===== config.mk =====
export PLATFORM = ihp-sg13g2
export DESIGN_NAME = alu_pwr_seq_flat
export DESIGN_NICKNAME = d
export VERILOG_FILES = /design/src/rtl/alu_pwr_seq_if.sv /design/src/rtl/alu_pwr_seq.sv /design/src/flat_wrapper.sv
export SDC_FILE = /design/constraint.sdc
export NUM_CORES = 1
export LEC_CHECK = 0
export ABC_AREA = 1
export ABC_CLOCK_PERIOD_IN_PS = 2100
export BUFFER_PORTS_ARGS = -buffer_cell sg13g2_buf_2
export CORE_AREA = 35 35 98 101
export CTS_CLUSTER_DIAMETER = 40
export DETAILED_ROUTE_END_ITERATION = 7
export DIE_AREA = 0 0 133 136
export HOLD_SLACK_MARGIN = 0.08
export SYNTH_ARGS = -nofsm -noshare
export SYNTH_HDL_FRONTEND = slang
export SYNTH_SLANG_ARGS = --single-unit

===== constraint.sdc =====
create_clock -name clk -period 2.1 [get_ports clk]
set_input_delay 0.105 -clock clk [delete_from_list [all_inputs] [get_ports clk]]
set_output_delay 0.105 -clock clk [all_outputs]
set_load 0.05 [all_outputs]

===== src/rtl/alu_pwr_seq_if.sv =====
// Signal bundle between the always-on power sequencer (master) and the ALU wrapper (slave).
interface alu_pwr_seq_if;
  logic       pd_req;
  logic       pu_req;
  logic       alu_busy;
  logic       alu_pwr_en;
  logic       iso_en;
  logic       alu_rst_n;
  logic       pd_ack;
  logic       pu_ack;
  logic       err;
  logic [2:0] pwr_state;

  modport master (
    input  pd_req, pu_req, alu_busy,
    output alu_pwr_en, iso_en, alu_rst_n, pd_ack, pu_ack, err, pwr_state
  );

  modport slave (
    output pd_req, pu_req, alu_busy,
    input  alu_pwr_en, iso_en, alu_rst_n, pd_ack, pu_ack, err, pwr_state
  );
endinterface


===== src/rtl/alu_pwr_seq.sv =====
// ALU power-domain sequencer: orders isolation, supply enable and domain reset.
// Optional build macro PWR_DRAIN_TIMEOUT_EN: a DRAIN stuck on alu_busy aborts back to ON with an err pulse.
//
// state  | meaning
// OFF    | supply off, isolated, domain in reset; waits for pu_req
// ON     | domain powered and running; waits for pd_req
// DRAIN  | waiting for alu_busy to fall before isolating
// ISO    | isolation applied, supply still on (ISO_SETUP cycles)
// PWRUP  | supply on, domain reset held (PWR_SETTLE cycles)
// RSTREL | reset released, isolation still held (RST_HOLD cycles)
module alu_pwr_seq #(
  parameter int ISO_SETUP  = 2,
  parameter int PWR_SETTLE = 4,
  parameter int RST_HOLD   = 2,
  parameter int DRAIN_MAX  = 16,
  parameter int CNT_W      = 5
) (
  input  logic           clk,
  input  logic           rst_n,
  alu_pwr_seq_if.master  bus
);

  typedef enum logic [2:0] {
    S_OFF    = 3'd0,
    S_ON     = 3'd1,
    S_DRAIN  = 3'd2,
    S_ISO    = 3'd3,
    S_PWRUP  = 3'd4,
    S_RSTREL = 3'd5
  } state_t;

  localparam logic [CNT_W-1:0] LD_ISO    = CNT_W'(ISO_SETUP - 1);
  localparam logic [CNT_W-1:0] LD_PWRUP  = CNT_W'(PWR_SETTLE - 1);
  localparam logic [CNT_W-1:0] LD_RSTREL = CNT_W'(RST_HOLD - 1);
  localparam logic [CNT_W-1:0] LD_DRAIN  = CNT_W'(DRAIN_MAX - 1);
  localparam logic [CNT_W-1:0] CNT_ONE   = CNT_W'(1);

  state_t           state, state_nxt;
  logic [CNT_W-1:0] timer, timer_nxt;
  logic             pd_ack_nxt, pu_ack_nxt, err_nxt;

  // {alu_pwr_en, iso_en, alu_rst_n}; unknown codes decode as OFF so isolation is safe
  function automatic logic [2:0] drive(input state_t s);
    case (s)
      S_ON, S_DRAIN: drive = 3'b101;
      S_ISO:         drive = 3'b111;
      S_PWRUP:       drive = 3'b110;
      S_RSTREL:      drive = 3'b111;
      default:       drive = 3'b010;
    endcase
  endfunction

  always_comb begin
    state_nxt  = state;
    timer_nxt  = timer;
    pd_ack_nxt = 1'b0;
    pu_ack_nxt = 1'b0;
    err_nxt    = 1'b0;
    case (state)
      S_OFF: begin
        if (bus.pu_req) begin
          state_nxt = S_PWRUP;
          timer_nxt = LD_PWRUP;
        end
      end
      S_ON: begin
        if (bus.pd_req) begin
          state_nxt = S_DRAIN;
          timer_nxt = LD_DRAIN;
        end
      end
      S_DRAIN: begin
        if (!bus.alu_busy) begin
          state_nxt = S_ISO;
          timer_nxt = LD_ISO;
        end
`ifdef PWR_DRAIN_TIMEOUT_EN
        else if (timer == '0) begin
          state_nxt = S_ON;
          err_nxt   = 1'b1;
        end else begin
          timer_nxt = timer - CNT_ONE;
        end
`endif
      end
      S_ISO: begin
        if (timer == '0) begin
          state_nxt  = S_OFF;
          pd_ack_nxt = 1'b1;
        end else begin
          timer_nxt = timer - CNT_ONE;
        end
      end
      S_PWRUP: begin
        if (timer == '0) begin
          state_nxt = S_RSTREL;
          timer_nxt = LD_RSTREL;
        end else begin
          timer_nxt = timer - CNT_ONE;
        end
      end
      S_RSTREL: begin
        if (timer == '0) begin
          state_nxt  = S_ON;
          pu_ack_nxt = 1'b1;
        end else begin
          timer_nxt = timer - CNT_ONE;
        end
      end
      default: begin
        state_nxt = S_OFF;
        timer_nxt = '0;
      end
    endcase
  end

  // Outputs are registered from the next state so they always match the state register
  always_ff @(posedge clk) begin
    if (!rst_n) begin
      state                                       <= S_OFF;
      timer                                       <= '0;
      {bus.alu_pwr_en, bus.iso_en, bus.alu_rst_n} <= 3'b010;
      bus.pd_ack                                  <= 1'b0;
      bus.pu_ack                                  <= 1'b0;
      bus.err                                     <= 1'b0;
    end else begin
      state                                       <= state_nxt;
      timer                                       <= timer_nxt;
      {bus.alu_pwr_en, bus.iso_en, bus.alu_rst_n} <= drive(state_nxt);
      bus.pd_ack                                  <= pd_ack_nxt;
      bus.pu_ack                                  <= pu_ack_nxt;
      bus.err                                     <= err_nxt;
    end
  end

  assign bus.pwr_state = state;

endmodule

===== src/flat_wrapper.sv =====
// flat-port wrapper written by rule: the top's interface ports become plain ports
module alu_pwr_seq_flat 
#(
  parameter int ISO_SETUP  = 2,
  parameter int PWR_SETTLE = 4,
  parameter int RST_HOLD   = 2,
  parameter int DRAIN_MAX  = 16,
  parameter int CNT_W      = 5
)
  (clk, rst_n, bus_pd_req, bus_pu_req, bus_alu_busy, bus_alu_pwr_en, bus_iso_en, bus_alu_rst_n, bus_pd_ack, bus_pu_ack, bus_err, bus_pwr_state);
  alu_pwr_seq_if bus_i ();
  input  logic clk;
  input  logic rst_n;
  input wire logic [$bits(bus_i.pd_req)-1:0] bus_pd_req;
  input wire logic [$bits(bus_i.pu_req)-1:0] bus_pu_req;
  input wire logic [$bits(bus_i.alu_busy)-1:0] bus_alu_busy;
  output wire logic [$bits(bus_i.alu_pwr_en)-1:0] bus_alu_pwr_en;
  output wire logic [$bits(bus_i.iso_en)-1:0] bus_iso_en;
  output wire logic [$bits(bus_i.alu_rst_n)-1:0] bus_alu_rst_n;
  output wire logic [$bits(bus_i.pd_ack)-1:0] bus_pd_ack;
  output wire logic [$bits(bus_i.pu_ack)-1:0] bus_pu_ack;
  output wire logic [$bits(bus_i.err)-1:0] bus_err;
  output wire logic [$bits(bus_i.pwr_state)-1:0] bus_pwr_state;
  assign bus_i.pd_req = bus_pd_req;
  assign bus_i.pu_req = bus_pu_req;
  assign bus_i.alu_busy = bus_alu_busy;
  assign bus_alu_pwr_en = bus_i.alu_pwr_en;
  assign bus_iso_en = bus_i.iso_en;
  assign bus_alu_rst_n = bus_i.alu_rst_n;
  assign bus_pd_ack = bus_i.pd_ack;
  assign bus_pu_ack = bus_i.pu_ack;
  assign bus_err = bus_i.err;
  assign bus_pwr_state = bus_i.pwr_state;
  alu_pwr_seq #(.ISO_SETUP(ISO_SETUP), .PWR_SETTLE(PWR_SETTLE), .RST_HOLD(RST_HOLD), .DRAIN_MAX(DRAIN_MAX), .CNT_W(CNT_W)) u_core (.clk(clk), .rst_n(rst_n), .bus(bus_i));
endmodule

==> metrics, run 1 <==
Num Clock Sinks=13; Mapped Cells=103; crit path kind=reg2reg; CTS Buffer Depth=2; share of layout cells above drive strength 1=~22%; Final period util=57.23%; Mapped Area=1403 sq um; largest net degree at the start of global routing=9; gpl congestion=between 0.4 and 0.5; max-fanout violation count=0; Yosys cell types=21; TritonRoute pass-1 iters=4; drt drc=0; n_diodes=0; fmax=832.1 MHz; Synth area leaders=dfrbpq_1 45%, nor2_1 10%, nand2_1 8.3%, nand2_2 4.7%, nor3_1 4.5%; Yosys top cell area share=45.41%; Initial Util=36.88%; dpl hpwl=2002 um; vias=671; CTS tree=built; Iter 0 DRT Violations=23; critical path arrival=approximately 1300 ps; fillers=around 260; Root Buffer=buf_2; TAP cells=0; Reg area=approximately 640 sq um; area of the multi-input gates=658.6 sq um; DIE WIDTH=133 um; hold_buf cts=0; Peak VDD IR=1.229 mV; number of port buffers=12; vias in the first global route=664; # Max-Cap Violations=0; # rows=16; GRT Total Usage=under 10%; Area growth, synth to finish=14.62%; Yosys warning count=1; I/O pins=14; Slew Viols, Final=0; setup bufs post-CTS=0; Placed Instances=126; status=finished clean; final antenna-violating net count=0; skew final=3.166 ps; final wirelength=2413 um; Setup violations, final=0; Max-slew headroom=roughly nine tenths; crit path time final=1202 ps; post-cts resize count=0; GRT overflow=0; Worst-Margin Slew=280.7 ps; Final Non-Filler Cells=130; CP max FO=7; #FFs+latches synth=13; Seq/Total Area, Yosys=45.41%; total chip power=0.6399 mW; initial antenna violation count=0; first-pass GRT wire length=approximately 3700 um; CP Launch Type=register; syn_area_per_cell=13.62 sq um; Die Ht=136 um; PwrDens=roughly 400 nW/um^2; Fin Setup TNS=0 ps; Hold Path Class=in2reg; drt wl/cell=18.56 um; RSZ-0062 raised after global routing=no; final hold vios=0; nets=136; Setup crit end kind=register; die footprint=18090 sq um; Core Footprint=approximately 3800 sq um; CTS clk-pin slew, worst paths=80 ps; largest area contributor in the netlist=dfrbpq_1; vias per std cell=5.162; H-tree Lvls=1; CTS Buf Count=3; clock latency on the worst-skew pair=about 180 ps; Critical Path RT=2160 ps; static leakage=about 140 nW
==> power breakdown <==
group,switching [mW],internal (mW)
Clock,0.0525,0.0302
Combinational,0.116,0.0581
Sequential,0.0137,0.369
Total,0.182,0.457
==> critical path: stages (launching register included) <==
cell and delay, ps:
dfrbpq_1 220, buf_1 160, nand3_1 230, nand2_2 100
nor2_1 90, nor3_1 150, nor2_1 70, nor2_1 60
==> state kept, by name (all words and copies together) (netlist names) <==
signal,count
u_core.bus.pd_ack,1
u_core.timer,5
u_core.bus.pu_ack,1
u_core.bus.alu_pwr_en,1
u_core.bus.alu_rst_n,1
u_core.bus.pwr_state,3
u_core.bus.iso_en,1
==> kinds of logic after synthesis <==
logic type / after synthesis / synth area share [%]
xor gates and xnor gates: 3 / 3.105
other: 2 / 1.035
AOI/OAI and AO/OA: 8 / 5.175
buffers and inverters: 13 / 6.598
and+or+nand+nor: 64 / 38.68
DFF: 13 / 45.41
==> Yosys cell counts, drive strengths merged <==
library cell  number
nand2             22
tiehi              1
xor2               1
and2               1
nor2              25
o21ai              3
nand2b             2
tielo              1
a21oi              5
dfrbpq            13
inv               11
nor3               7
nand3              6
nand4              1
xnor2              2
buf                2
==> final cells by class <==
type | instances | share of cell area [%]
tie | 14 | 6.321
multi-input combinational | 75 | 40.97
timing repair buffer | 13 | 7.223
sequential | 13 | 39.62
clock buffer | 3 | 1.693
clock inverter | 1 | 0.3386
inverter | 11 | 3.837
==> through the flow <==
step | instance area (sq um) | hold slack (ps) | utilization (%) | setup WS (ps)
after floorplan | 1490 | 190.6 | - | 1018
after global placement | 1575 | 276.6 | 41.41 | 1031
after detailed placement | 1575 | 288.4 | 41.41 | 957.3
after CTS | 1608 | 117.7 | 42.27 | 916.7
after global routing | 1608 | 118.8 | 42.27 | 805.5
final | 1608 | 124.7 | 42.27 | 898.2
==> cells in the final DEF (no fill, tap or decap) <==
| cell type | instances |
|---|---|
| a21oi_1 | 5 |
| and2_1 | 1 |
| buf_1 | 1 |
| buf_2 | 15 |
| dfrbpq_1 | 13 |
| inv_1 | 11 |
| inv_2 | 1 |
| nand2_1 | 16 |
| nand2_2 | 6 |
| nand2b_1 | 1 |
| nand2b_2 | 1 |
| nand3_1 | 6 |
| nand4_1 | 1 |
| nor2_1 | 20 |
| nor2_2 | 5 |
| nor3_1 | 7 |
| o21ai_1 | 3 |
| tiehi | 13 |
| tielo | 1 |
| xnor2_1 | 2 |
| xor2_1 | 1 |
==> routing by layer <==
layer / GRT usage, % / wire length [um] / vias to the layer above
Metal1: - / - / 372
Metal2: 4.767 / 1289 / 291
Metal4: 0 / 50 / 0
Metal3: 2.931 / 1073 / 8
Metal5: 0 / 0 / -
==> path summary, 6_finish.rpt <==
check,from,to,slack [ps],cells past startpoint
max,u_core.bus.pwr_state[0],u_core.timer[1],900,7
min,rst_n,u_core.timer[3],120,3
max reg2reg,u_core.bus.pwr_state[0],u_core.timer[1],900,7
min reg2reg,u_core.timer[4],u_core.timer[4],300,2
No activity file was read; power rests on OpenSTA's default activity.
==> run 2: changes to the inputs <==
- ABC_CLOCK_PERIOD_IN_PS: 2100 -> 1000
- clock period: 2.1 -> 1 ns (I/O delays scaled with it)
==> run 2 against run 1 <==
  * Wire length increased by 1.4%
  * Total power increased by 120%
  * Worst hold slack improved by 84 ps
  * First-iteration DRC count increased by 61%
  * Register-to-register slack got worse by 850 ps
  * Setup slack got worse by 850 ps
  * Clock skew decreased by 2.2 ps
  * Cell count increased by 5.4%
  * Critical path depth increased by 1
  * Maximum frequency increased by 26%
  * Clock power increased by 100%
  * Global-route usage about the same
==> metrics, run 2 (synthesis results as in run 1) <==
drt drc=0 (unchanged); vias per std cell=4.854 (-6.0%); Max-slew headroom=92.11% (+3.3 points); static leakage=137.7 nW (-1.0%); Net Sw Power=0.3919 mW (+110%); TAP cells=0 (unchanged); max-fanout violation count=0 (unchanged); initial antenna violation count=0 (unchanged); Area growth, synth to finish=20.96%; crit path to=u_core.bus.iso_en; RSZ-0062 raised after global routing=yes; final hold slack=208.3 ps (+83.64 ps); fmax=1047 MHz (+26%); Placed Instances=130 (+3.2%); # Max-Cap Violations=0 (unchanged); final wirelength=2447 um (+1.4%); die footprint=18090 sq um (unchanged); GRT Total Usage=1.821% (-0.050 points); vias in the first global route=659 (-0.75%); CTS clk-pin slew, worst paths=70 ps (about the same); combinational power share=29.0% (+1.8 points); largest net degree at the start of global routing=9 (unchanged); commonest cells after routing, fill and taps aside=17 x nor2_1, 16 x buf_2, 15 x nand2_1; Peak VDD IR=3.052 mV (+150%); Critical Path RT=1070 ps (-1090 ps); dpl hpwl=1949 um (-2.6%); nets=143 (+5.1%); Final period util=95.55% (+38 points); CTS Buf Count=3 (unchanged); Setup violations, final=0 (unchanged); crit path time final=955.5 ps (-246.3 ps); Iter 0 DRT Violations=37 (+61%); # rows=16 (unchanged); reg2reg setup slack=40 ps (-850 ps); CP peak stage delay=230 ps (about the same); final core occ=44.61% (+2.3 points); CP max FO=7 (unchanged); Reg-to-Reg Start=u_core.bus.pwr_state[2]; vias=665 (-0.89%); DIE WIDTH=133 um (unchanged); fillers=249 (-5.0%); Initial Util=36.88% (unchanged); dpl cell area=1609 sq um (+2.2%); Sw Ratio=28.48% (-0.030 points); Crit Reg-Reg Endpoint=u_core.bus.iso_en; gpl congestion=0.4844 (+0.83%); worst reg2reg path depth=8 (+1); Final Non-Filler Cells=137 (+5.4%); CTS tree=built; final antenna-violating net count=0 (unchanged); number of port buffers=12 (unchanged); Die Ht=136 um (unchanged); Setup crit end kind=register; CTS Buffer Depth=2 (unchanged); internal power=0.9839 mW (+120%); max reg flops=5 (unchanged); Final Cell Area=1696 sq um (+5.5%); clock latency on the worst-skew pair=170 ps (about the same); I/O pins=14 (unchanged); Slew Viols, Final=0 (unchanged); CP Cell Sequence=inv_1 > nor3_1 > buf_1 > nand2_1 > nand2_2 > nor2_2 > nor2_2 > nand2_1; TritonRoute pass-1 iters=4 (unchanged); H-tree Lvls=1 (unchanged); CP Launch Type=register; Fin Setup TNS=0 ps (unchanged); first-pass GRT wire length=3564 um (-4.4%); CP startpoint=u_core.bus.pwr_state[2]; CP max-delay cell=dfrbpq_2; Worst-Margin Slew=197.8 ps (-82.95 ps); Sequential Power Share=58.8% (-1.0 points); drt wl/cell=17.86 um (-3.8%); crit path kind=reg2reg; PwrDens=811.1 nW/um^2 (+100%); most common cell after layout, fill and taps aside=nor2_1; Hold Path Class=in2reg; Core Footprint=3803 sq um (unchanged); critical path arrival=1020 ps (-240 ps); final hold vios=0 (unchanged); Num Clock Sinks=13 (unchanged); GRT overflow=0 (unchanged); n_diodes=0 (unchanged); Root Buffer=buf_2; skew final=0.9415 ps (-2.225 ps); status=finished clean; share of layout cells above drive strength 1=27.01% (+5.5 points); Clk network pwr share=12.3% (-0.6 points); Most flops, register=u_core.timer
==> run 2: cell count changes in the layout (fill, tap and decap cells not counted), sizes merged <==
cell         delta
dlygate4sd3     +1
buf             +6
==> run 2: worst min-delay path by stage <==
| stage | startpoint | to | slack, ps | cells after the start |
|---|---|---|---|---|
| finish | bus_alu_busy | u_core.bus.iso_en | 210 | 6 |
| global route | bus_pu_req | u_core.bus.iso_en | 210 | 5 |
| CTS | bus_alu_busy | u_core.bus.pwr_state[0] | 190 | 6 |
| detailed placement | rst_n | u_core.timer[3] | 250 | 3 |
| global placement | rst_n | u_core.timer[1] | 250 | 3 |
| floorplan | rst_n | u_core.timer[4] | 140 | 2 |
==> run 2: metal layers <==
layer,wire [um],vias to the layer above,global-route usage [%]
Metal5,0,-,0
Metal2,1348,267,4.640
Metal3,1038,12,2.853
Metal4,59,0,0
Metal1,-,386,-
==> run 2: repair_timing <==
action	4_1_cts	5_1_grt
setup endpoints to repair	0	6
setup buffers	0	2
hold endpoints to repair	5	0
resized for setup	0	6
hold buffers	1	0
==> run 2: final cells by class <==
| type | instances | area, sq um | share of cell area (%) |
|---|---|---|---|
| repair buffers | 20 | 177.8 | 10.48 |
| clock inverters | 1 | 5.443 | 0.3209 |
| clock buffers | 3 | 27.22 | 1.604 |
| flip-flops and latches | 13 | 642.3 | 37.86 |
| multi-input cells | 75 | 680.4 | 40.11 |
| tie cells | 14 | 101.6 | 5.989 |
| inverters | 11 | 61.69 | 3.636 |
==> run 2: power by group through the flow <==
stage          Clock (mW)  Combinational, mW  Sequential (mW)
6_report            0.169              0.399            0.808
5_1_grt             0.195              0.442            0.810
4_1_cts             0.182              0.380            0.807
3_5_place_dp            0              0.376            0.823
3_3_place_gp            0              0.375            0.821
2_1_floorplan           0              0.245            0.870
==> run 2: worst max-delay path, delay by kind of cell (launching register included) <==
kind                   cells  cell delay [ps]
AND/OR/NAND/NOR            6              430
flip-flops                 1              230
buffers and inverters      2              190
==> run 2: stage by stage <==
stage	power, mW	worst slack (ps)
6_report	1.376	44.53
5_1_grt	1.447	-39.74
4_1_cts	1.369	17.81
2_1_floorplan	1.115	20.61
3_5_place_dp	1.199	41.66
3_3_place_gp	1.195	36.79
==> run 3: changes to the inputs <==
- ABC_AREA: 1 -> default
==> run 3 against run 2 <==
  * The flow now finishes with violations (setup timing)
  * Largest cell class unchanged
  * Non-clock buffer count rose by 33
  * Largest power group unchanged
  * Via count rose by 36%
  * Wire length rose by 40%
  * Cell count rose by 24%
  * Sequential share of layout area fell by 6.4 points
==> metrics, run 3 <==
status=complete, but fails checks; failing checks=setup timing; critical path arrival=1120 ps (+100 ps); vias=906 (+36%); Yosys cell types=25 (+19%); drt wl/cell=20.13 um (+13%); Metal2 WL=1897 um (+41%); Core Footprint=3803 sq um (unchanged); dpl hpwl=2648 um (+36%); area of the multi-input gates=827.4 sq um (+22%); CTS Buf Count=3 (unchanged); Most flops, register=u_core.timer; Reg area=647.7 sq um (+0.85%); initial antenna violation count=0 (unchanged); n_diodes=0 (unchanged); CP Launch Type=register; CP max-delay cell=or4_1; nets=176 (+23%); # Max-Cap Violations=0 (unchanged); Area growth, synth to finish=34.04%; Die Ht=136 um (unchanged); count leader, synth=dfrbpq_1; Mapped Cells=109 (+5.8%); largest net degree at the start of global routing=9 (unchanged); Mapped Area=1535 sq um (+9.4%); crit path time final=1060 ps (+104.4 ps); Slew Viols, Final=0 (unchanged); wire length on Metal3=1385 um (+33%); max reg flops=5 (unchanged); commonest cells after routing, fill and taps aside=33 x buf_1, 22 x buf_2, 13 x tiehi; Worst-Margin Slew=169.7 ps (-28.02 ps); Seq/Total Area, Yosys=41.49% (-3.9 points); H-tree Lvls=1 (unchanged); Initial Util=40.36% (+3.5 points); crit path kind=reg2reg; final antenna-violating net count=0 (unchanged); share of layout cells above drive strength 1=22.35% (-4.7 points); Yosys warning count=1 (unchanged); Critical Path RT=1060 ps (about the same); Setup crit end kind=register; Root Buffer=buf_2; Max-slew headroom=93.23% (+1.1 points); GRT overflow=0 (unchanged); CP peak stage delay=220 ps (about the same); I/O pins=14 (unchanged); CP delay by family, top=compound AO/OA/AOI/OAI gates; vias per std cell=5.329 (+9.8%); first-pass GRT wire length=5328 um (+49%); CTS clk-pin slew, worst paths=70 ps (about the same); fillers=252 (+1.2%); syn_area_per_cell=14.08 sq um (+3.4%); Global Route Metal3 Usage=3.889% (+1.0 points); Iter 0 DRT Violations=58 (+57%); Num Clock Sinks=13 (unchanged); Synth top cells by count=13 x dfrbpq_1, 12 x nand2_1, 12 x nor2_1, 12 x o21ai_1, 9 x a21oi_1; gpl congestion=0.4682 (-3.3%); Yosys top cell area share=41.49% (-3.9 points); reg2reg setup slack=-60 ps (-100 ps); CTS Buffer Depth=2 (unchanged); CP Cell Sequence=or4_1 > o21ai_1 > a221oi_1 > buf_2 > buf_1 > a21oi_2 > a21o_1; worst setup margin=-59.84 ps (-104.4 ps); Setup violations, final=6 (+6); CP Buf/Inv Count=2 (unchanged); number of port buffers=12 (unchanged); Synth area leaders=dfrbpq_1 41%, o21ai_1 7.1%, nand2_1 5.7%, nor2_1 5.7%, a21oi_1 5.3%; final wirelength=3422 um (+40%); most common cell after layout, fill and taps aside=buf_1; DIE WIDTH=133 um (unchanged); largest area contributor in the netlist=dfrbpq_1; Metal2 GRT Util=6.719% (+2.1 points); Peak VDD IR=2.650 mV (-13%); fmax=943.5 MHz (-9.8%); final core occ=54.10% (+9.5 points); # rows=16 (unchanged); GRT Total Usage=2.568% (+0.75 points); CP max FO=8 (+1); drt drc=0 (unchanged); vias in the first global route=861 (+31%); die footprint=18090 sq um (unchanged); static leakage=112.5 nW (-18%); Top Usage Layer GRT=Metal2; WL Metal4=139 um (+140%); #FFs+latches synth=13 (unchanged); CTS tree=built; max-fanout violation count=0 (unchanged); Placed Instances=154 (+18%); Final period util=106.0% (+10 points); TAP cells=0 (unchanged); routing usage on Metal4=0% (unchanged); Primary FF master, synth=dfrbpq_1; clock latency on the worst-skew pair=170 ps (about the same); skew final=5.919 ps (+4.978 ps); TritonRoute pass-1 iters=4 (unchanged); RSZ-0062 raised after global routing=yes; Final Non-Filler Cells=170 (+24%); final hold vios=0 (unchanged); PwrDens=759.7 nW/um^2 (-6.3%); Hold Path Class=in2reg
run 3: final timing paths:
check | startpoint | to | cells after the start
max reg2reg | u_core.timer[2] | u_core.timer[3] | 7
min reg2reg | u_core.bus.pwr_state[2] | u_core.bus.pd_ack | 2
max | u_core.timer[2] | u_core.timer[3] | 7
min | rst_n | u_core.timer[3] | 2
run 3: cell families after synthesis:
family | share of synthesized area (%)
other cells | 0.9457
flops | 41.49
simple gates | 31.33
buf+inv | 6.265
compound gates | 19.97
run 3: power breakdown:
part           internal, mW  switching (mW)
combinational         0.245           0.330
clock                0.0634           0.104
sequential            0.785          0.0351
total                  1.09           0.469
run 3: layer usage:
| layer | vias to the layer above | share of wire (%) |
|---|---|---|
| Metal5 | - | 0 |
| Metal4 | 0 | 4.1 |
| Metal3 | 21 | 40 |
| Metal2 | 396 | 55 |
| Metal1 | 489 | - |
run 3: final cells by class:
| class | count | share of cell area [%] |
|---|---|---|
| multi-input cells | 82 | 40.21 |
| flip-flops and latches | 13 | 31.48 |
| repair buffers | 53 | 20.72 |
| tie cells | 14 | 4.938 |
| clock buffers | 3 | 1.323 |
| inverters | 4 | 1.058 |
| clock inverters | 1 | 0.2646 |
run 3: repair_timing:
action,CTS,global route
hold buffers,0,0
pin swaps,4,10
setup buffers,2,10
gates resized for setup,4,10
endpoints found under the setup margin,9,12
run 3: through the flow:
stage	hold slack, ps	instance area (sq um)	worst slack, ps	setup TNS (ps)	power [mW]
4_1_cts	86.49	1945	-40.12	-179.9	1.515
6_report	95.22	2058	-59.84	-247.3	1.563
2_1_floorplan	247.1	1647	-56.31	-180.5	1.197
3_3_place_gp	260.7	1883	-36.01	-82.34	1.329
5_1_grt	82.70	2058	-108.6	-709.2	1.650
3_5_place_dp	267.2	1883	-77.60	-355.9	1.337
